This design was run with modified .lib files in place of the original ASAP7 PDK's. Gate delays, capacitances and power were changed (see the excerpt below), so these are not the results of the original ASAP7. The PDK's .lef, .gds and wire RC files are unchanged.

`src/rtl/mlp_seq_pkg.sv`:
```
// Shared definitions for the sequential two-layer MLP core: FSM encoding,
// default sizing and the weight/bias address map helpers.
package mlp_seq_pkg;

  typedef enum logic [2:0] {
    S_IDLE   = 3'd0,
    S_L1_MAC = 3'd1,
    S_L1_ACT = 3'd2,
    S_L2_MAC = 3'd3,
    S_L2_WR  = 3'd4,
    S_ARGMAX = 3'd5,
    S_DONE   = 3'd6
  } state_e;

  localparam int DEF_N_IN  = 784;
  localparam int DEF_N_HID = 32;
  localparam int DEF_N_OUT = 10;
  localparam int DEF_DW    = 8;
  localparam int DEF_AW    = 32;
  localparam int DEF_SHIFT = 7;

  // Layer-2 weights follow all layer-1 weights; layer-2 biases follow layer-1 biases.
  function automatic int l1_w_addr(input int n_in, input int h, input int i);
    return h * n_in + i;
  endfunction

  function automatic int l2_w_addr(input int n_in, input int n_hid, input int o, input int h);
    return n_hid * n_in + o * n_hid + h;
  endfunction

  function automatic int l2_b_addr(input int n_hid, input int o);
    return n_hid + o;
  endfunction

endpackage

```
`src/rtl/mlp_mac.sv`:
```
// Signed multiply-accumulate: loads bias plus the first product, then adds
// further products, wrapping in two's complement at AW bits.
module mlp_mac #(
  parameter int DW = 8,
  parameter int AW = 32
) (
  input  logic          clk,
  input  logic          rst_n,
  input  logic          load,
  input  logic          accum,
  input  logic [DW-1:0] a,
  input  logic [DW-1:0] b,
  input  logic [AW-1:0] bias,
  output logic [AW-1:0] acc
);

  logic signed [2*DW-1:0] prod;
  logic signed [AW-1:0]   prod_ext;
  logic [AW-1:0]          acc_q, acc_d;

  assign prod     = $signed(a) * $signed(b);
  assign prod_ext = {{(AW-2*DW){prod[2*DW-1]}}, prod};

  always_comb begin
    acc_d = acc_q;
    if (load) begin
      acc_d = bias + prod_ext;
    end else if (accum) begin
      acc_d = acc_q + prod_ext;
    end
  end

  always_ff @(posedge clk or negedge rst_n) begin
    if (!rst_n) begin
      acc_q <= '0;
    end else begin
      acc_q <= acc_d;
    end
  end

  assign acc = acc_q;

endmodule

```
`src/rtl/mlp_seq_core.sv`:
```
// Sequential MLP inference engine: one MAC walks layer 1 from external
// memories, then layer 2 from the hidden register file, then an argmax scan.
module mlp_seq_core
  import mlp_seq_pkg::*;
#(
  parameter int N_IN  = DEF_N_IN,
  parameter int N_HID = DEF_N_HID,
  parameter int N_OUT = DEF_N_OUT,
  parameter int DW    = DEF_DW,
  parameter int AW    = DEF_AW,
  parameter int SHIFT = DEF_SHIFT,
  localparam int IN_AW = $clog2(N_IN),
  localparam int W_AW  = $clog2(N_HID*N_IN + N_OUT*N_HID),
  localparam int B_AW  = $clog2(N_HID + N_OUT),
  localparam int C_AW  = $clog2(N_OUT)
) (
  input  logic             clk,
  input  logic             rst_n,
  input  logic             start,
  input  logic             abort,
  output logic [IN_AW-1:0] in_addr,
  input  logic [DW-1:0]    in_data,
  output logic [W_AW-1:0]  w_addr,
  input  logic [DW-1:0]    w_data,
  output logic [B_AW-1:0]  b_addr,
  input  logic [AW-1:0]    b_data,
  output logic             busy,
  output logic             done,
  output logic             res_valid,
  output logic [C_AW-1:0]  res_class,
  output logic [AW-1:0]    res_score,
  output logic [2:0]       state_o,
  output logic [31:0]      cyc_count
);

  localparam int KMAX = (N_IN > N_HID) ? ((N_IN > N_OUT) ? N_IN : N_OUT)
                                       : ((N_HID > N_OUT) ? N_HID : N_OUT);
  localparam int CW   = $clog2(KMAX + 2);
  localparam int NW   = $clog2(((N_HID > N_OUT) ? N_HID : N_OUT) + 1);
  localparam int HW   = (N_HID > 1) ? $clog2(N_HID) : 1;
  localparam int OW   = (N_OUT > 1) ? $clog2(N_OUT) : 1;
  localparam logic [DW-1:0] ACT_MAX = DW'((1 << (DW-1)) - 1);

  state_e          state_q, state_d;
  logic [CW-1:0]   idx_q, idx_d;
  logic [NW-1:0]   nrn_q, nrn_d;
  logic [DW-1:0]   hid_q [N_HID];
  logic [DW-1:0]   hid_d [N_HID];
  logic [AW-1:0]   score_q [N_OUT];
  logic [AW-1:0]   score_d [N_OUT];
  logic [DW-1:0]   hid_rd_q, hid_rd_d;
  logic [AW-1:0]   best_q, best_d;
  logic [C_AW-1:0] best_cls_q, best_cls_d;
  logic            res_valid_q, res_valid_d;
  logic [C_AW-1:0] res_class_q, res_class_d;
  logic [AW-1:0]   res_score_q, res_score_d;
  logic [31:0]     cyc_q, cyc_d;

  logic            in_mac, mac_load, mac_accum;
  logic [DW-1:0]   mac_a;
  logic [AW-1:0]   acc, acc_sh, score_cur;
  logic [DW-1:0]   act_val;

  // Element 0 data arrives in MAC cycle 1, which therefore loads the bias.
  assign in_mac    = (state_q == S_L1_MAC) || (state_q == S_L2_MAC);
  assign mac_load  = in_mac && (idx_q == CW'(1));
  assign mac_accum = in_mac && (idx_q > CW'(1));
  assign mac_a     = (state_q == S_L2_MAC) ? hid_rd_q : in_data;

  mlp_mac #(.DW(DW), .AW(AW)) u_mac (
    .clk   (clk),
    .rst_n (rst_n),
    .load  (mac_load),
    .accum (mac_accum),
    .a     (mac_a),
    .b     (w_data),
    .bias  (b_data),
    .acc   (acc)
  );

  assign acc_sh    = acc >> SHIFT;
  assign score_cur = score_q[OW'(idx_q)];

  always_comb begin
    act_val = '0;
    if (!acc[AW-1]) begin
      act_val = (acc_sh > AW'(ACT_MAX)) ? ACT_MAX : acc_sh[DW-1:0];
    end
  end

  always_comb begin
    in_addr  = '0;
    w_addr   = '0;
    b_addr   = '0;
    hid_rd_d = hid_rd_q;
    unique case (state_q)
      S_L1_MAC: begin
        b_addr = B_AW'(nrn_q);
        if (idx_q < CW'(N_IN)) begin
          in_addr = IN_AW'(idx_q);
          w_addr  = W_AW'(l1_w_addr(N_IN, int'(nrn_q), int'(idx_q)));
        end
      end
      S_L2_MAC: begin
        b_addr = B_AW'(l2_b_addr(N_HID, int'(nrn_q)));
        if (idx_q < CW'(N_HID)) begin
          w_addr   = W_AW'(l2_w_addr(N_IN, N_HID, int'(nrn_q), int'(idx_q)));
          hid_rd_d = hid_q[HW'(idx_q)];
        end
      end
      default: ;
    endcase
  end

  always_comb begin
    state_d     = state_q;
    idx_d       = idx_q;
    nrn_d       = nrn_q;
    hid_d       = hid_q;
    score_d     = score_q;
    best_d      = best_q;
    best_cls_d  = best_cls_q;
    res_valid_d = res_valid_q;
    res_class_d = res_class_q;
    res_score_d = res_score_q;
    cyc_d       = (state_q != S_IDLE) ? cyc_q + 32'd1 : cyc_q;
    unique case (state_q)
      S_IDLE: begin
        if (start && !abort) begin
          state_d     = S_L1_MAC;
          idx_d       = '0;
          nrn_d       = '0;
          cyc_d       = '0;
          res_valid_d = 1'b0;
        end
      end
      S_L1_MAC: begin
        idx_d = idx_q + CW'(1);
        if (idx_q == CW'(N_IN)) state_d = S_L1_ACT;
      end
      S_L1_ACT: begin
        hid_d[HW'(nrn_q)] = act_val;
        idx_d = '0;
        if (nrn_q == NW'(N_HID-1)) begin
          nrn_d   = '0;
          state_d = S_L2_MAC;
        end else begin
          nrn_d   = nrn_q + NW'(1);
          state_d = S_L1_MAC;
        end
      end
      S_L2_MAC: begin
        idx_d = idx_q + CW'(1);
        if (idx_q == CW'(N_HID)) state_d = S_L2_WR;
      end
      S_L2_WR: begin
        score_d[OW'(nrn_q)] = acc;
        idx_d = '0;
        if (nrn_q == NW'(N_OUT-1)) begin
          nrn_d   = '0;
          state_d = S_ARGMAX;
        end else begin
          nrn_d   = nrn_q + NW'(1);
          state_d = S_L2_MAC;
        end
      end
      S_ARGMAX: begin
        idx_d = idx_q + CW'(1);
        // Strictly greater keeps the lowest index on ties.
        if ((idx_q == '0) || ($signed(score_cur) > $signed(best_q))) begin
          best_d     = score_cur;
          best_cls_d = C_AW'(idx_q);
        end
        if (idx_q == CW'(N_OUT-1)) begin
          state_d     = S_DONE;
          res_valid_d = 1'b1;
          res_class_d = best_cls_d;
          res_score_d = best_d;
        end
      end
      S_DONE:  state_d = S_IDLE;
      default: state_d = S_IDLE;
    endcase
    if (abort && (state_q != S_IDLE)) begin
      state_d     = S_IDLE;
      res_valid_d = 1'b0;
    end
  end

  always_ff @(posedge clk or negedge rst_n) begin
    if (!rst_n) begin
      state_q     <= S_IDLE;
      idx_q       <= '0;
      nrn_q       <= '0;
      for (int i = 0; i < N_HID; i++) hid_q[i] <= '0;
      for (int i = 0; i < N_OUT; i++) score_q[i] <= '0;
      hid_rd_q    <= '0;
      best_q      <= '0;
      best_cls_q  <= '0;
      res_valid_q <= 1'b0;
      res_class_q <= '0;
      res_score_q <= '0;
      cyc_q       <= '0;
    end else begin
      state_q     <= state_d;
      idx_q       <= idx_d;
      nrn_q       <= nrn_d;
      hid_q       <= hid_d;
      score_q     <= score_d;
      hid_rd_q    <= hid_rd_d;
      best_q      <= best_d;
      best_cls_q  <= best_cls_d;
      res_valid_q <= res_valid_d;
      res_class_q <= res_class_d;
      res_score_q <= res_score_d;
      cyc_q       <= cyc_d;
    end
  end

  assign busy      = (state_q != S_IDLE);
  assign done      = (state_q == S_DONE);
  assign res_valid = res_valid_q;
  assign res_class = res_class_q;
  assign res_score = res_score_q;
  assign state_o   = state_q;
  assign cyc_count = cyc_q;

endmodule

```
`config.mk`:
```
export PLATFORM = asap7
export DESIGN_NAME = mlp_seq_core
export DESIGN_NICKNAME = d
export VERILOG_FILES = /design/src/rtl/mlp_seq_pkg.sv /design/src/rtl/mlp_mac.sv /design/src/rtl/mlp_seq_core.sv
export SDC_FILE = /design/constraint.sdc
export NUM_CORES = 2
export LEC_CHECK = 0
export BC_NLDM_LIB_FILES = /design/modified/asap7sc7p5t_AO_RVT_FF_nldm_211120.lib /design/modified/asap7sc7p5t_INVBUF_RVT_FF_nldm_220122.lib /design/modified/asap7sc7p5t_OA_RVT_FF_nldm_211120.lib /design/modified/asap7sc7p5t_SIMPLE_RVT_FF_nldm_211120.lib /design/modified/asap7sc7p5t_SEQ_RVT_FF_nldm_220123.lib
export BUFFER_PORTS_ARGS = -buffer_cell BUFx2_ASAP7_75t_R
export CORE_UTILIZATION = 50
export CORNER = BC
export CTS_CLUSTER_DIAMETER = 15
export CTS_CLUSTER_SIZE = 25
export DETAILED_ROUTE_END_ITERATION = 10
export MAX_ROUTING_LAYER = M5
export PLACE_DENSITY = 0.73
export RECOVER_POWER = 25
export SLEW_MARGIN = 20
export SYNTH_ARGS = -nofsm -noshare
export SYNTH_HDL_FRONTEND = slang
export SYNTH_HIERARCHICAL = 1
export SYNTH_MINIMUM_KEEP_SIZE = 0
export SYNTH_SLANG_ARGS = --single-unit
```
`constraint.sdc`:
```
# times in ps, capacitances in fF
create_clock -name clk -period 2740 [get_ports clk]
set_input_delay 274 -clock clk [delete_from_list [all_inputs] [get_ports clk]]
set_output_delay 274 -clock clk [all_outputs]
set_load 5 [all_outputs]
```
`asap7_excerpts/config.mk`:
```
# Excerpt of asap7/config.mk
# A value set with ?= is a default, which the design's own settings replace.
export DONT_USE_CELLS          = *x1p*_ASAP7* *xp*_ASAP7*
export DONT_USE_CELLS          += SDF* ICG*
export IO_PLACER_H             ?= M4
export IO_PLACER_V             ?= M5
export PLACE_DENSITY ?= 0.60
export MIN_ROUTING_LAYER       ?= M2
export MIN_CLK_ROUTING_LAYER   ?= M4
export MAX_ROUTING_LAYER       ?= M7
```
`asap7_excerpts/tech.lef`:
```
# Excerpt of asap7/lef/asap7_tech_1x_201209.lef
LAYER M1
  TYPE ROUTING ;
  DIRECTION VERTICAL ;
  PITCH 0.036 ;
  WIDTH 0.018 ;
END M1
LAYER M2
  TYPE ROUTING ;
  DIRECTION HORIZONTAL ;
  WIDTH 0.018 ;
  PITCH 0.045 0.036 ;
END M2
LAYER M3
  TYPE ROUTING ;
  DIRECTION VERTICAL ;
  PITCH 0.036 ;
  WIDTH 0.018 ;
END M3
LAYER M4
  TYPE ROUTING ;
  DIRECTION HORIZONTAL ;
  PITCH 0.048 ;
  WIDTH 0.024 ;
END M4
LAYER M5
  TYPE ROUTING ;
  DIRECTION VERTICAL ;
  PITCH 0.048 ;
  WIDTH 0.024 ;
END M5
LAYER M6
  TYPE ROUTING ;
  DIRECTION HORIZONTAL ;
  PITCH 0.064 ;
  WIDTH 0.032 ;
END M6
LAYER M7
  TYPE ROUTING ;
  DIRECTION VERTICAL ;
  PITCH 0.064 ;
  WIDTH 0.032 ;
  TYPE ROUTING ;
  DIRECTION VERTICAL ;
END M7
# Excerpt of asap7/lef/asap7sc7p5t_28_R_1x_220121a.lef
SITE asap7sc7p5t
  CLASS CORE ;
  SIZE 0.054 BY 0.270 ;
END asap7sc7p5t
```
`asap7_excerpts/setRC.tcl`:
```
# Excerpt of asap7/setRC.tcl
# kohm/um and fF/um, for estimates until the routed wires are extracted.
set_layer_rc -layer M2 -resistance 4.62311E-02 -capacitance 1.84542E-01
set_layer_rc -layer M3 -resistance 3.63251E-02 -capacitance 1.53955E-01
set_layer_rc -layer M4 -resistance 2.03083E-02 -capacitance 1.89434E-01
set_layer_rc -layer M5 -resistance 1.93005E-02 -capacitance 1.71593E-01
set_layer_rc -layer M6 -resistance 1.18619E-02 -capacitance 1.76146E-01
set_layer_rc -layer M7 -resistance 1.25311E-02 -capacitance 1.47030E-01
set_wire_rc -signal -resistance 3.23151E-02 -capacitance 1.73323E-01
set_wire_rc -clock -resistance 5.13971E-02 -capacitance 1.44549E-01
```
`asap7_excerpts/modified/cells.lib`:
```
/* modified .lib: these are not the original PDK's values */
/* Excerpt of the modified library that the flow read. Cells: for some kinds of gate, the type with
   the most total area after synthesis. Some cells of the worst setup path after synthesis are
   included. Delay tables are given for some arcs of that path, cut to the rows and columns near its
   slews and loads. Of an arc's conditions, only those that set its delay on the path are kept.
   Further tables are examples, with their first few index points only. All files have the units and
   conditions of the first. Other cells, attributes and tables are omitted. */
/* /design/modified/asap7sc7p5t_AO_RVT_FF_nldm_211120.lib (modified) */
library (asap7sc7p5t_AO_RVT_FF_nldm_211120) {
  delay_model : table_lookup;
  capacitive_load_unit (1,ff);
  leakage_power_unit : "1pW";
  time_unit : "1ps";
  voltage_unit : "1V";
  nom_voltage : 0.77;
  lu_table_template (delay_template_7x7_x1) {
    variable_1 : input_net_transition;
    variable_2 : total_output_net_capacitance;
  }
  power_lut_template (power_template_7x7_x1) {
    variable_1 : input_transition_time;
    variable_2 : total_output_net_capacitance;
  }
  cell (AO21x1_ASAP7_75t_R) {
    area : 0.08748;
    leakage_power () {
      value : 43.468;
    }
    pin (Y) {
      direction : output;
      function : "(A1 * A2) + (B)";
      internal_power () {
        related_pin : "B";
        when : "(!A1 * !A2)";
        rise_power (power_template_7x7_x1) {
          index_1 ("5, 10, 20");
          index_2 ("0.72, 1.44");
          values ( \
            "0.190581, 0.199547", \
            "0.18143, 0.188808", \
            "0.176072, 0.18276" \
          );
        }
      }
    }
    pin (A1) {
      direction : input;
      capacitance : 0.427806;
    }
    pin (A2) {
      direction : input;
      capacitance : 0.437579;
    }
    pin (B) {
      direction : input;
      capacitance : 0.437779;
    }
  }
  cell (AO22x2_ASAP7_75t_R) {
    area : 0.1458;
    pin (Y) {
      direction : output;
      function : "(A1 * A2) + (B1 * B2)";
      timing () {
        related_pin : "A2";
        timing_sense : positive_unate;
        timing_type : combinational;
        when : "(A1 * !B1 * !B2)";
        cell_rise (delay_template_7x7_x1) {
          index_1 ("10, 20");
          index_2 ("1.44, 2.88, 5.76");
          values ( \
            "27.6333, 31.4988, 38.1281", \
            "31.9989, 35.7878, 42.4256" \
          );
        }
      }
    }
    pin (A1) {
      direction : input;
      capacitance : 0.395166;
    }
    pin (A2) {
      direction : input;
      capacitance : 0.429486;
    }
    pin (B1) {
      direction : input;
      capacitance : 0.420473;
    }
    pin (B2) {
      direction : input;
      capacitance : 0.447649;
    }
  }
}
/* /design/modified/asap7sc7p5t_INVBUF_RVT_FF_nldm_220122.lib (modified) */
library (asap7sc7p5t_INVBUF_RVT_FF_nldm_211120) {
  lu_table_template (delay_template_7x7_x1) {
    variable_1 : input_net_transition;
    variable_2 : total_output_net_capacitance;
  }
  cell (BUFx2_ASAP7_75t_R) {
    area : 0.0729;
    leakage_power () {
      value : 36.531;
    }
    pin (Y) {
      direction : output;
      function : "A";
    }
    pin (A) {
      direction : input;
      capacitance : 0.577042;
    }
  }
  cell (BUFx6f_ASAP7_75t_R) {
    area : 0.1458;
    pin (Y) {
      direction : output;
      function : "A";
      timing () {
        related_pin : "A";
        timing_sense : positive_unate;
        timing_type : combinational;
        cell_fall (delay_template_7x7_x1) {
          index_1 ("10, 20, 40");
          index_2 ("5.76, 11.52, 23.04");
          values ( \
            "30.5676, 36.1998, 46.0981", \
            "36.8928, 42.4218, 52.3146", \
            "46.0836, 51.869, 61.9752" \
          );
        }
      }
    }
    pin (A) {
      direction : input;
      capacitance : 1.33316;
    }
  }
  cell (INVx1_ASAP7_75t_R) {
    area : 0.04374;
    leakage_power () {
      value : 19.5697;
    }
    pin (Y) {
      direction : output;
      function : "!A";
    }
    pin (A) {
      direction : input;
      capacitance : 0.526461;
    }
  }
  cell (INVx3_ASAP7_75t_R) {
    area : 0.0729;
    pin (Y) {
      direction : output;
      function : "!A";
      timing () {
        related_pin : "A";
        timing_sense : negative_unate;
        timing_type : combinational;
        cell_fall (delay_template_7x7_x1) {
          index_1 ("10, 20, 40");
          index_2 ("2.88, 5.76, 11.52");
          values ( \
            "9.64559, 13.4084, 20.0182", \
            "12.2732, 17.2384, 24.9012", \
            "15.4611, 22.1456, 32.3567" \
          );
        }
      }
    }
    pin (A) {
      direction : input;
      capacitance : 1.50878;
    }
  }
}
/* /design/modified/asap7sc7p5t_OA_RVT_FF_nldm_211120.lib (modified) */
library (asap7sc7p5t_OA_RVT_FF_nldm_211120) {
  lu_table_template (delay_template_7x7_x1) {
    variable_1 : input_net_transition;
    variable_2 : total_output_net_capacitance;
  }
  cell (OA211x2_ASAP7_75t_R) {
    area : 0.11664;
    leakage_power () {
      value : 74.7116;
    }
    pin (Y) {
      direction : output;
      function : "(A1 * B * C) + (A2 * B * C)";
    }
    pin (A1) {
      direction : input;
      capacitance : 0.395051;
    }
    pin (A2) {
      direction : input;
      capacitance : 0.416406;
    }
    pin (B) {
      direction : input;
      capacitance : 0.319022;
    }
    pin (C) {
      direction : input;
      capacitance : 0.326501;
    }
  }
  cell (OAI21x1_ASAP7_75t_R) {
    area : 0.11664;
    pin (Y) {
      direction : output;
      function : "(!A1 * !A2) + (!B)";
      timing () {
        related_pin : "A2";
        timing_sense : negative_unate;
        timing_type : combinational;
        cell_fall (delay_template_7x7_x1) {
          index_1 ("10, 20");
          index_2 ("0.72, 1.44");
          values ( \
            "8.09587, 9.91631", \
            "9.62039, 11.6773" \
          );
        }
      }
    }
    pin (A1) {
      direction : input;
      capacitance : 0.904623;
    }
    pin (A2) {
      direction : input;
      capacitance : 0.787612;
    }
    pin (B) {
      direction : input;
      capacitance : 1.00659;
    }
  }
}
/* /design/modified/asap7sc7p5t_SIMPLE_RVT_FF_nldm_211120.lib (modified) */
library (asap7sc7p5t_SIMPLE_RVT_FF_nldm_250407) {
  lu_table_template (delay_template_7x7) {
    variable_1 : input_net_transition;
    variable_2 : total_output_net_capacitance;
  }
  power_lut_template (power_template_7x7) {
    variable_1 : input_transition_time;
    variable_2 : total_output_net_capacitance;
  }
  cell (AND2x2_ASAP7_75t_R) {
    area : 0.08748;
    cell_leakage_power : 55.7476;
    leakage_power () {
      value : 55.7476;
    }
    pin (Y) {
      direction : output;
      function : "(A * B)";
    }
    pin (A) {
      direction : input;
      capacitance : 0.531595;
    }
    pin (B) {
      direction : input;
      capacitance : 0.54239;
    }
  }
  cell (AND3x1_ASAP7_75t_R) {
    area : 0.08748;
    pin (Y) {
      direction : output;
      function : "(A * B * C)";
      timing () {
        related_pin : "C";
        timing_sense : positive_unate;
        timing_type : combinational;
        cell_fall (delay_template_7x7) {
          index_1 ("10, 20");
          index_2 ("0.72, 1.44");
          values ( \
            "17.6886, 20.3225", \
            "21.5657, 24.2432" \
          );
        }
      }
    }
    pin (A) {
      direction : input;
      capacitance : 0.614123;
    }
    pin (B) {
      direction : input;
      capacitance : 0.5757;
    }
    pin (C) {
      direction : input;
      capacitance : 0.606692;
    }
  }
  cell (FAx1_ASAP7_75t_R) {
    area : 0.20412;
    cell_leakage_power : 55.2634;
    leakage_power () {
      value : 55.2634;
    }
    pin (CON) {
      direction : output;
      function : "(!A * !B) + (!A * !CI) + (!B * !CI)";
    }
    pin (SN) {
      direction : output;
      function : "(A * B * !CI) + (A * !B * CI) + (!A * B * CI) + (!A * !B * !CI)";
    }
    pin (A) {
      direction : input;
      capacitance : 1.77765;
    }
    pin (B) {
      direction : input;
      capacitance : 1.95052;
    }
    pin (CI) {
      direction : input;
      capacitance : 1.43662;
    }
  }
  cell (MAJx2_ASAP7_75t_R) {
    area : 0.13122;
    pin (Y) {
      direction : output;
      function : "(A * B) + (A * C) + (B * C)";
      timing () {
        related_pin : "C";
        timing_sense : positive_unate;
        timing_type : combinational;
        when : "(A * !B)";
        cell_rise (delay_template_7x7) {
          index_1 ("5, 10");
          index_2 ("1.44, 2.88");
          values ( \
            "18.3545, 21.1238", \
            "19.5259, 22.2937" \
          );
        }
      }
    }
    pin (A) {
      direction : input;
      capacitance : 0.574277;
    }
    pin (B) {
      direction : input;
      capacitance : 1.08811;
    }
    pin (C) {
      direction : input;
      capacitance : 0.937042;
    }
  }
  cell (NAND2x1_ASAP7_75t_R) {
    area : 0.08748;
    cell_leakage_power : 26.2882;
    leakage_power () {
      value : 26.2882;
    }
    pin (Y) {
      direction : output;
      function : "(!A) + (!B)";
    }
    pin (A) {
      direction : input;
      capacitance : 0.776866;
    }
    pin (B) {
      direction : input;
      capacitance : 0.777996;
    }
  }
  cell (NAND3x2_ASAP7_75t_R) {
    area : 0.2916;
    pin (Y) {
      direction : output;
      function : "(!A) + (!B) + (!C)";
      timing () {
        related_pin : "B";
        timing_sense : negative_unate;
        timing_type : combinational;
        cell_rise (delay_template_7x7) {
          index_1 ("5, 10, 20, 40");
          index_2 ("1.44, 2.88, 5.76");
          values ( \
            "18.5652, 22.6633, 30.536", \
            "21.6068, 25.7134, 33.6883", \
            "27.655, 32.2332, 40.2639", \
            "36.7179, 42.5677, 52.5841" \
          );
        }
      }
    }
    pin (A) {
      direction : input;
      capacitance : 2.08159;
    }
    pin (B) {
      direction : input;
      capacitance : 2.03108;
    }
    pin (C) {
      direction : input;
      capacitance : 1.88446;
    }
  }
  cell (NOR2x1_ASAP7_75t_R) {
    area : 0.08748;
    cell_leakage_power : 17.4317;
    leakage_power () {
      value : 17.4317;
    }
    pin (Y) {
      direction : output;
      function : "(!A * !B)";
      timing () {
        related_pin : "A";
        timing_sense : negative_unate;
        timing_type : combinational;
        cell_rise (delay_template_7x7) {
          index_1 ("5, 10, 20");
          index_2 ("0.72, 1.44, 2.88");
          values ( \
            "9.33562, 11.9348, 17.0185", \
            "11.0125, 13.6947, 18.8038", \
            "13.1729, 16.3707, 22.0478" \
          );
        }
      }
      internal_power () {
        related_pin : "B";
        rise_power (power_template_7x7) {
          index_1 ("5, 10, 20");
          index_2 ("0.72, 1.44");
          values ( \
            "0.75761, 0.775119", \
            "0.738144, 0.752664", \
            "0.734704, 0.742071" \
          );
        }
      }
    }
    pin (A) {
      direction : input;
      capacitance : 1.00228;
    }
    pin (B) {
      direction : input;
      capacitance : 1.01585;
    }
  }
  cell (OR3x1_ASAP7_75t_R) {
    area : 0.08748;
    cell_leakage_power : 40.7718;
    leakage_power () {
      value : 40.7718;
    }
    pin (Y) {
      direction : output;
      function : "(A) + (B) + (C)";
    }
    pin (A) {
      direction : input;
      capacitance : 0.522956;
    }
    pin (B) {
      direction : input;
      capacitance : 0.49055;
    }
    pin (C) {
      direction : input;
      capacitance : 0.517014;
    }
  }
  cell (OR4x1_ASAP7_75t_R) {
    area : 0.10206;
    pin (Y) {
      direction : output;
      function : "(A) + (B) + (C) + (D)";
      timing () {
        related_pin : "B";
        timing_sense : positive_unate;
        timing_type : combinational;
        cell_fall (delay_template_7x7) {
          index_1 ("20, 40");
          index_2 ("0.72, 1.44");
          values ( \
            "29.7771, 32.9609", \
            "34.0505, 37.3582" \
          );
        }
      }
    }
    pin (A) {
      direction : input;
      capacitance : 0.525544;
    }
    pin (B) {
      direction : input;
      capacitance : 0.490916;
    }
    pin (C) {
      direction : input;
      capacitance : 0.489867;
    }
    pin (D) {
      direction : input;
      capacitance : 0.504354;
    }
  }
  cell (TIEHIx1_ASAP7_75t_R) {
    area : 0.04374;
    cell_leakage_power : 0.311345;
    leakage_power () {
      value : 0.311345;
    }
    pin (H) {
      direction : output;
      function : "1";
    }
  }
  cell (XNOR2x2_ASAP7_75t_R) {
    area : 0.16038;
    cell_leakage_power : 92.619;
    leakage_power () {
      value : 92.619;
    }
    pin (Y) {
      direction : output;
      function : "(A * B) + (!A * !B)";
      timing () {
        related_pin : "A";
        timing_sense : non_unate;
        timing_type : combinational;
        cell_rise (delay_template_7x7) {
          index_1 ("5, 10");
          index_2 ("1.44, 2.88");
          values ( \
            "23.0162, 25.533", \
            "24.2987, 26.8215" \
          );
        }
      }
    }
    pin (A) {
      direction : input;
      capacitance : 0.790035;
    }
    pin (B) {
      direction : input;
      capacitance : 0.740468;
    }
  }
}
/* /design/modified/asap7sc7p5t_SEQ_RVT_FF_nldm_220123.lib (modified) */
library (asap7sc7p5t_SEQ_RVT_FF_nldm_220123) {
  lu_table_template (delay_template_7x7) {
    variable_1 : input_net_transition;
    variable_2 : total_output_net_capacitance;
  }
  power_lut_template (passive_power_template_7x1) {
    variable_1 : input_transition_time;
  }
  cell (DFFASRHQNx1_ASAP7_75t_R) {
    area : 0.37908;
    leakage_power () {
      value : 120.123;
    }
    pin (QN) {
      direction : output;
      function : "IQN";
      timing () {
        related_pin : "CLK";
        timing_sense : non_unate;
        timing_type : rising_edge;
        cell_rise (delay_template_7x7) {
          index_1 ("5, 10");
          index_2 ("0.72, 1.44");
          values ( \
            "60.2186, 65.9756", \
            "62.6882, 68.4616" \
          );
        }
      }
    }
    pin (CLK) {
      direction : input;
      capacitance : 0.347175;
      internal_power () {
        when : "(!D * !RESETN * !SETN * !QN)";
        rise_power (passive_power_template_7x1) {
          index_1 ("5, 10");
          values ( \
            "0.384675, 0.379109" \
          );
        }
      }
    }
    pin (D) {
      direction : input;
      capacitance : 0.430166;
    }
    pin (RESETN) {
      direction : input;
      capacitance : 0.554007;
    }
    pin (SETN) {
      direction : input;
      capacitance : 0.803477;
    }
    ff (IQN,IQNN) {
      clear : "!SETN";
      clocked_on : "CLK";
      next_state : "!D";
      preset : "!RESETN";
    }
  }
}
```
Results with the modified .lib:
Word level (Yosys, flattened, before mapping)
Index checks and enable logic that the tools add are counted.

Output and inout port bits: 105. Bits of input ports: 52. Register bits after elaboration: 740. Word-level logic and storage cells: 166.

Bitwise gates (word level): 4. Multiplexer cells: 46. Eq/ne operators: 17. Multiply operators: 2. Order comparisons: 11. Add/sub/neg operators: 9. Reduce and logical (&&, ||, !) cells: 24.

Operators by type and width (count): $bwmux W320 (1); $mux W32 (9); $bwmux W256 (1); $bmux W32 S4 (1); $demux W32 S4 (1); $add A32 B32 Y32 (2); $mux W8 (6); $bmux W8 S5 (1); $demux W8 S5 (1); $add A32 B1 Y32 const B (1); $gt A32 B32 Y1 (1); $add A15 B10 Y15 (2); $mux W10 (3); $mux W15 (2); $pmux W10 S3 (1); $pmux W15 S2 (1); $gt A25 B7 Y1 const B (1); $mux W3 (6); $mux W6 (3); $pmux W3 S6 (1); $pmux W6 S3 (1); $mul A8 B8 Y16 (1); $add A15 B11 Y15 const A (1); $ge A6 B6 Y1 const B (2); 41 further kinds (63).

Depth between registers and ports, before layout
Depth after elaboration: 7. Depth in mapped cells: 40. Depth with buffers taken out: 29.

By module
Netlist, hierarchy kept.

Modules (own cells, without submodules): mlp_seq_core (area each 539.795 um^2, cells each 3838, times used 1, sequential area each 255.879 um^2); mlp_mac (area each 93.429 um^2, cells each 802, times used 1, sequential area each 12.131 um^2).

Least setup slack after synthesis
No wires, ideal clock.

Path type: register to register. Start point: register idx_q[0]. End point: register u_mac.acc_q[29], in the netlist u_mac/acc[29]. Data required time: 2715.8 ps. Library setup time: 24.2 ps. Period minus slack after synthesis: 1284.5 ps. Data arrival time: 1260.3 ps. Path buffers: 12. Stages on the path, launching flop included: 40. Slack: 1455.5 ps. Cell sequence: DFFASRHQNx1 -> BUFx6f -> INVx3 -> BUFx2 -> BUFx2 -> AND2x2 -> AND4x1 -> AND3x1 -> BUFx3 -> BUFx2 -> BUFx3 -> BUFx2 -> BUFx2 -> BUFx3 -> BUFx2 -> AO21x1 -> FAx1 -> INVx1 -> [... 4 more ...] -> FAx1 -> INVx1 -> FAx1 -> INVx1 -> FAx1 -> MAJx2 -> MAJx2 -> OAI21x1 -> AOI22x1 -> AO221x1 -> AO22x2 -> AOI22x1 -> OR4x1 -> BUFx6f -> NAND3x2 -> AND4x1 -> AO221x2 -> BUFx6f.

Longest elaborated chain between the ends: 3. Elaborated cells on any way between the ends: 6. Classes of those cells: order compare: 1; eq/ne: 1; mux: 1; reduce/logical: 3.

RTL lines: start, declared (RTL line mlp_seq_core.sv:45) `logic [CW-1:0] idx_q, idx_d;`; start signal, assigned (RTL line mlp_seq_core.sv:206) `idx_q <= idx_d;`; $eq A10 B1 Y1 (*) (RTL line mlp_seq_core.sv:66) `assign mac_load = in_mac && (idx_q == CW'(1));`; $logic_and A1 B1 Y1 (*) (RTL line mlp_seq_core.sv:66); via mac_load (RTL line mlp_seq_core.sv:59) `logic in_mac, mac_load, mac_accum;`; $mux W32 or $reduce_bool A2 Y1 (tied branches); end signal, assigned (RTL line mlp_mac.sv:35) `acc_q <= '0;`; end signal, assigned (RTL line mlp_mac.sv:37) `acc_q <= acc_d;`; end, declared (RTL line mlp_mac.sv:19) `logic [AW-1:0] acc_q, acc_d;`.

Mark *: on every way through the listed nets, which the timed path passes. The rest lies on a longest branch. A chain may end at the register's enable or synchronous reset.

Worst setup path in the final report
Start point: register state_q[2], in the netlist state_o[2]. End point: register u_mac.acc_q[28], in the netlist u_mac/acc[28].

Longest elaborated chain between the ends: 6. Elaborated cells on any way between the ends: 12. Classes of those cells: add/sub: 2; mul: 1; eq/ne: 2; mux: 3; reduce/logical: 4.

RTL lines: start, declared (RTL line mlp_seq_core.sv:44) `state_e state_q, state_d;`; start signal, assigned (RTL line mlp_seq_core.sv:205) `state_q <= state_d;`; $eq A3 B2 Y1 (*) (RTL line mlp_seq_core.sv:68) `assign mac_a = (state_q == S_L2_MAC) ? hid_rd_q : in_data;`; $mux W8 (*) (RTL line mlp_seq_core.sv:68); via mac_a[2] (RTL line mlp_seq_core.sv:60) `logic [DW-1:0] mac_a;`; $mul A8 B8 Y16 (*) (RTL line mlp_mac.sv:21) `assign prod = $signed(a) * $signed(b);`; $add A32 B32 Y32 (RTL line mlp_mac.sv:29) `acc_d = acc_q + prod_ext;`; $mux W32 (RTL line mlp_mac.sv:28) `end else if (accum) begin`; $mux W32 (*) (RTL line mlp_mac.sv:26) `if (load) begin`.

Mark *: on every way through the listed nets, which the timed path passes. The rest lies on a longest branch. The select of a mux whose other input is x is not followed.

The excerpt's cells in the synthesized netlist
Cells by type: DFFASRHQNx1 (count 707, area of all instances 268.010 um^2); AO21x1 (count 681, area of all instances 59.574 um^2); NOR2x1 (count 562, area of all instances 49.164 um^2); NAND2x1 (count 372, area of all instances 32.543 um^2); BUFx2 (count 344, area of all instances 25.078 um^2); OA211x2 (count 201, area of all instances 23.445 um^2); INVx1 (count 428, area of all instances 18.721 um^2); AND2x2 (count 171, area of all instances 14.959 um^2); OAI21x1 (count 116, area of all instances 13.530 um^2); XNOR2x2 (count 79, area of all instances 12.670 um^2); FAx1 (count 58, area of all instances 11.839 um^2); AND3x1 (count 100, area of all instances 8.748 um^2); OR3x1 (count 99, area of all instances 8.661 um^2); OR4x1 (count 34, area of all instances 3.470 um^2); MAJx2 (count 18, area of all instances 2.362 um^2); BUFx6f (count 12, area of all instances 1.750 um^2); NAND3x2 (count 1, area of all instances 0.292 um^2); AO22x2 (count 1, area of all instances 0.146 um^2); TIEHIx1 (count 2, area of all instances 0.087 um^2); INVx3 (count 1, area of all instances 0.073 um^2); types not in the excerpt (33) (count 653, area of all instances 78.105 um^2); all cells (count 4640, area of all instances 633.224 um^2).

Slew, load and delay along the worst setup path after synthesis
No wires, ideal clock.

Path type: register to register. Clock arrival at the launching flip-flop: 0.0 ps.

Arc by arc: DFFASRHQNx1 (arc CLK to QN, transitions rise to rise, slew at the input 0.0 ps, fanout 1, load capacitance 1.33 fF, cell delay 62.6 ps); BUFx6f (arc A to Y, transitions rise to rise, slew at the input 28.8 ps, fanout 6, load capacitance 5.38 fF, cell delay 37.4 ps); INVx3 (arc A to Y, transitions rise to fall, slew at the input 19.2 ps, fanout 7, load capacitance 4.15 fF, cell delay 14.2 ps); BUFx2 (arc A to Y, transitions fall to fall, slew at the input 17.1 ps, fanout 10, load capacitance 5.90 fF, cell delay 47.8 ps); BUFx2 (arc A to Y, transitions fall to fall, slew at the input 36.1 ps, fanout 10, load capacitance 5.52 fF, cell delay 56.9 ps); AND2x2 (arc B to Y, transitions fall to fall, slew at the input 35.6 ps, fanout 2, load capacitance 0.90 fF, cell delay 29.2 ps); AND4x1 (arc D to Y, transitions fall to fall, slew at the input 9.3 ps, fanout 3, load capacitance 1.90 fF, cell delay 22.3 ps); AND3x1 (arc C to Y, transitions fall to fall, slew at the input 17.0 ps, fanout 1, load capacitance 0.69 fF, cell delay 20.3 ps); BUFx3 (arc A to Y, transitions fall to fall, slew at the input 8.9 ps, fanout 9, load capacitance 5.88 fF, cell delay 36.4 ps); BUFx2 (arc A to Y, transitions fall to fall, slew at the input 26.4 ps, fanout 10, load capacitance 6.60 fF, cell delay 54.6 ps); BUFx3 (arc A to Y, transitions fall to fall, slew at the input 40.1 ps, fanout 10, load capacitance 7.26 fF, cell delay 55.7 ps); BUFx2 (arc A to Y, transitions fall to fall, slew at the input 32.9 ps, fanout 10, load capacitance 6.81 fF, cell delay 58.5 ps); [... 16 more ...]; MAJx2 (arc C to Y, transitions rise to rise, slew at the input 9.0 ps, fanout 2, load capacitance 1.57 fF, cell delay 19.5 ps); OAI21x1 (arc A2 to Y, transitions rise to fall, slew at the input 10.2 ps, fanout 2, load capacitance 1.20 fF, cell delay 9.3 ps); AOI22x1 (arc B1 to Y, transitions fall to rise, slew at the input 12.0 ps, fanout 2, load capacitance 1.18 fF, cell delay 18.4 ps); AO221x1 (arc B1 to Y, transitions rise to rise, slew at the input 23.4 ps, fanout 2, load capacitance 0.97 fF, cell delay 34.2 ps); AO22x2 (arc A2 to Y, transitions rise to rise, slew at the input 16.9 ps, fanout 3, load capacitance 2.18 fF, cell delay 32.6 ps); AOI22x1 (arc B2 to Y, transitions rise to fall, slew at the input 17.5 ps, fanout 5, load capacitance 2.69 fF, cell delay 22.9 ps); OR4x1 (arc B to Y, transitions fall to fall, slew at the input 33.2 ps, fanout 1, load capacitance 1.33 fF, cell delay 35.4 ps); BUFx6f (arc A to Y, transitions fall to fall, slew at the input 15.0 ps, fanout 8, load capacitance 6.02 fF, cell delay 34.0 ps); NAND3x2 (arc B to Y, transitions fall to rise, slew at the input 17.8 ps, fanout 2, load capacitance 1.64 fF, cell delay 26.9 ps); AND4x1 (arc A to Y, transitions rise to rise, slew at the input 32.7 ps, fanout 1, load capacitance 0.36 fF, cell delay 32.1 ps); AO221x2 (arc C to Y, transitions rise to rise, slew at the input 11.9 ps, fanout 1, load capacitance 1.33 fF, cell delay 26.8 ps); BUFx6f (arc A to Y, transitions rise to rise, slew at the input 16.6 ps, fanout 1, load capacitance 0.43 fF, cell delay 26.5 ps).

Data arrival time: 1260.3 ps. Data required time: 2715.8 ps. Slack: 1455.5 ps.

Results with the modified .lib:
==> out/results.txt <==
Total GRT Usage = 15.6%
RSZ-0062 raised after global routing = false
Worst Setup End Kind = register
largest net degree at the start of global routing = 111
Static Leak = 0.193 uW
fmax = 820 MHz
post-layout min period = 1219 ps
WP data arrival = 1362 ps
HP Class = reg2reg
Clock Root Buffer = BUFx8
Layout Nets = 5295
reg2reg path depth = 25
worst skew pair latency = 159 ps
drt total wl = 14300 um
routability cong. = 0.627
area delta synth->final = 5.90%
Fin. Hold Viols = 0
Vias = 43900
pre-CTS WS = 1489 ps
PD cells = 3310 mW/mm^2
IO buf count = 156
WP data required = 2883 ps
sequential fraction of the synthesis area = 42.3%
Seq cells post-synth = 707
clock sinks = 707
number of buffers added for setup after CTS = 0
Ys Warns = 33
Initial Util = 50.4%
first-pass GRT wire length = 21700 um
Core Rows = 131
CTS tree = built
setup total negative slack = 0 ps
die area = 0.00141 sq mm
max-cap check violation count = 0
Worst-Margin Slew = 510 ps
Inserted Diodes = 0
post-route ant nets = 0
gr ovfl total = 0
chip width = 37.6 um
violated checks = slew limit
vias in the first global route = 38300
most frequent cells in the layout = DFFASRHQNx1, TIEHIx1, AO21x1, NOR2x1, INVx1
Worst Skew = 13.6 ps
Finish-stage setup viols = 0
detailed placer's ending HPWL = 9460 um
CTS max path bufs = 3
1st-iter DRT viols = 1234
Die Span Y = 37.6 um
Num CTS Buffers = 34
hold buffer count at cts = 0
max incr delay on CP = 124 ps
Via density = 7.95
Clock Pin Slew Worst Setup and Hold Paths = 26 ps
crit-path max FO = 38
io pins = 157
Synth Flop Type = DFFASRHQNx1
setup ws final = 1521 ps
total power = 2220 uW
post-CTS sizing = 0
fin crit share = 44.5%
Slew Limit Fails = 193
synthesized cell area = 633 sq um
fraction of layout cells with a size suffix above 1 = 21.8%
post-synth cell types = 53
Core Area = 0.00126 sq mm
WHS = 61.0 ps
mean post-synth cell area = 0.136 sq um
status = finished with violations
Top cell by count, worst path = FAx1
worst hold path cell count = 1
number of remaining DRC errors = 0
Crit Path Category = reg2reg
maximum VDD drop = 1.98 mV
WL per Instance = 2.60 um
Rel. slew slack = -59.4%
# H-tree levels = 2
fraction of registers with async set/reset = 100%
drt first pass iters = 6
CP max-delay cell = AND4x1
Mapped Cells = 4640
Startpoint Class = register
-- cell families (layout without fill, tap and decap cells) --
group,Yosys count,count (layout),synth area share [%]
flip-flops,707,707,42.3
AO/OA/AOI/OAI,1404,1404,23.1
adder cells (fa/ha/maj),76,76,2.24
XOR/XNOR,132,132,3.34
other,2,707,0.0138
AND/OR/NAND/NOR,1497,1497,21.2
buffers and inverters,822,668,7.78
-- routing by layer --
layer	global-route usage (%)	up-vias	routed length, um
M5	1.25	0	192
M4	2.76	165	1930
M3	24.1	3176	6990
M6	-	0	0
M7	-	-	0
M1	-	15700	-
M2	30.7	24900	5230
-- sequential cells by signal (all words and copies together), names as in the netlist, 4 cells and up --
signal	count
nrn_q	6
best_q	32
idx_q	10
res_class	4
u_mac/acc	32
hid_rd_q	7
res_score	32
score_q	320
best_cls_q	4
hid_q	224
cyc_count	32
-- critical path, delay by kind of cell (launching register included) --
| kind | cells | cell delay, ps |
|---|---|---|
| AOI/OAI and AO/OA | 7 | 302 |
| xor gates and xnor gates | 1 | 36 |
| adders and majority gates | 6 | 256 |
| buffers and inverters | 3 | 98 |
| DFF | 1 | 119 |
| and+or+nand+nor | 8 | 366 |
-- power by group --
group / internal [uW] / switching [uW]
Sequential: 415 / 57.3
Clock: 131 / 106
Combinational: 873 / 639
-- area by class of cell --
type | instances | area [sq um]
inverters | 429 | 18.8
flip-flops and latches | 707 | 268
fillers | 6502 | 586
well taps | 328 | 9.56
multi-input cells | 3109 | 316
repair buffers | 197 | 15.6
clock buffers | 38 | 11.4
clock inverters | 4 | 0.248
tie cells | 707 | 30.9
-- cell usage after synthesis (all sizes together), types with 16 or more instances --
cell type / count / share of area [%]
XOR2: 53 / 1.3
OR4: 35 / 0.57
AO22: 45 / 0.93
AOI21: 16 / 0.29
XNOR2: 79 / 2.0
OA21: 221 / 3.6
NAND2: 373 / 5.2
AND4: 29 / 0.47
OR3: 99 / 1.4
OAI21: 116 / 2.1
AO221: 17 / 0.39
OA211: 201 / 3.7
AO21: 681 / 9.4
AND2: 172 / 2.4
NOR2: 562 / 7.8
OR2: 89 / 1.2
BUF: 393 / 4.8
FA: 58 / 1.9
INV: 429 / 3.0
AO32: 31 / 0.57
MAJ: 18 / 0.37
AND3: 100 / 1.4
DFFASRHQN: 707 / 42
-- path summary, 6_finish.rpt --
path / start / to / slack (ps)
worst max-delay path: state_o[2] / u_mac/acc[28] / 1521
worst min-delay path: res_class[0] / res_class[0] / 61
worst max register to register: state_o[2] / u_mac/acc[28] / 1521
worst min register to register: res_class[0] / res_class[0] / 61
max in group asynchronous: rst_n / hid_q[43] / 1782
min in group asynchronous: rst_n / hid_q[166] / 186
-- per-stage QoR --
| stage | utilization [%] | cell area, sq um | std cells |
|---|---|---|---|
| floorplan | - | 664 | 5345 |
| global placement | 52.4 | 659 | 5474 |
| detailed placement | 52.4 | 659 | 5474 |
| CTS | 53.3 | 670 | 5516 |
| global route | 53.4 | 671 | 5519 |
| finish | 53.4 | 671 | 5519 |
Power figures use the tool's default switching activity.
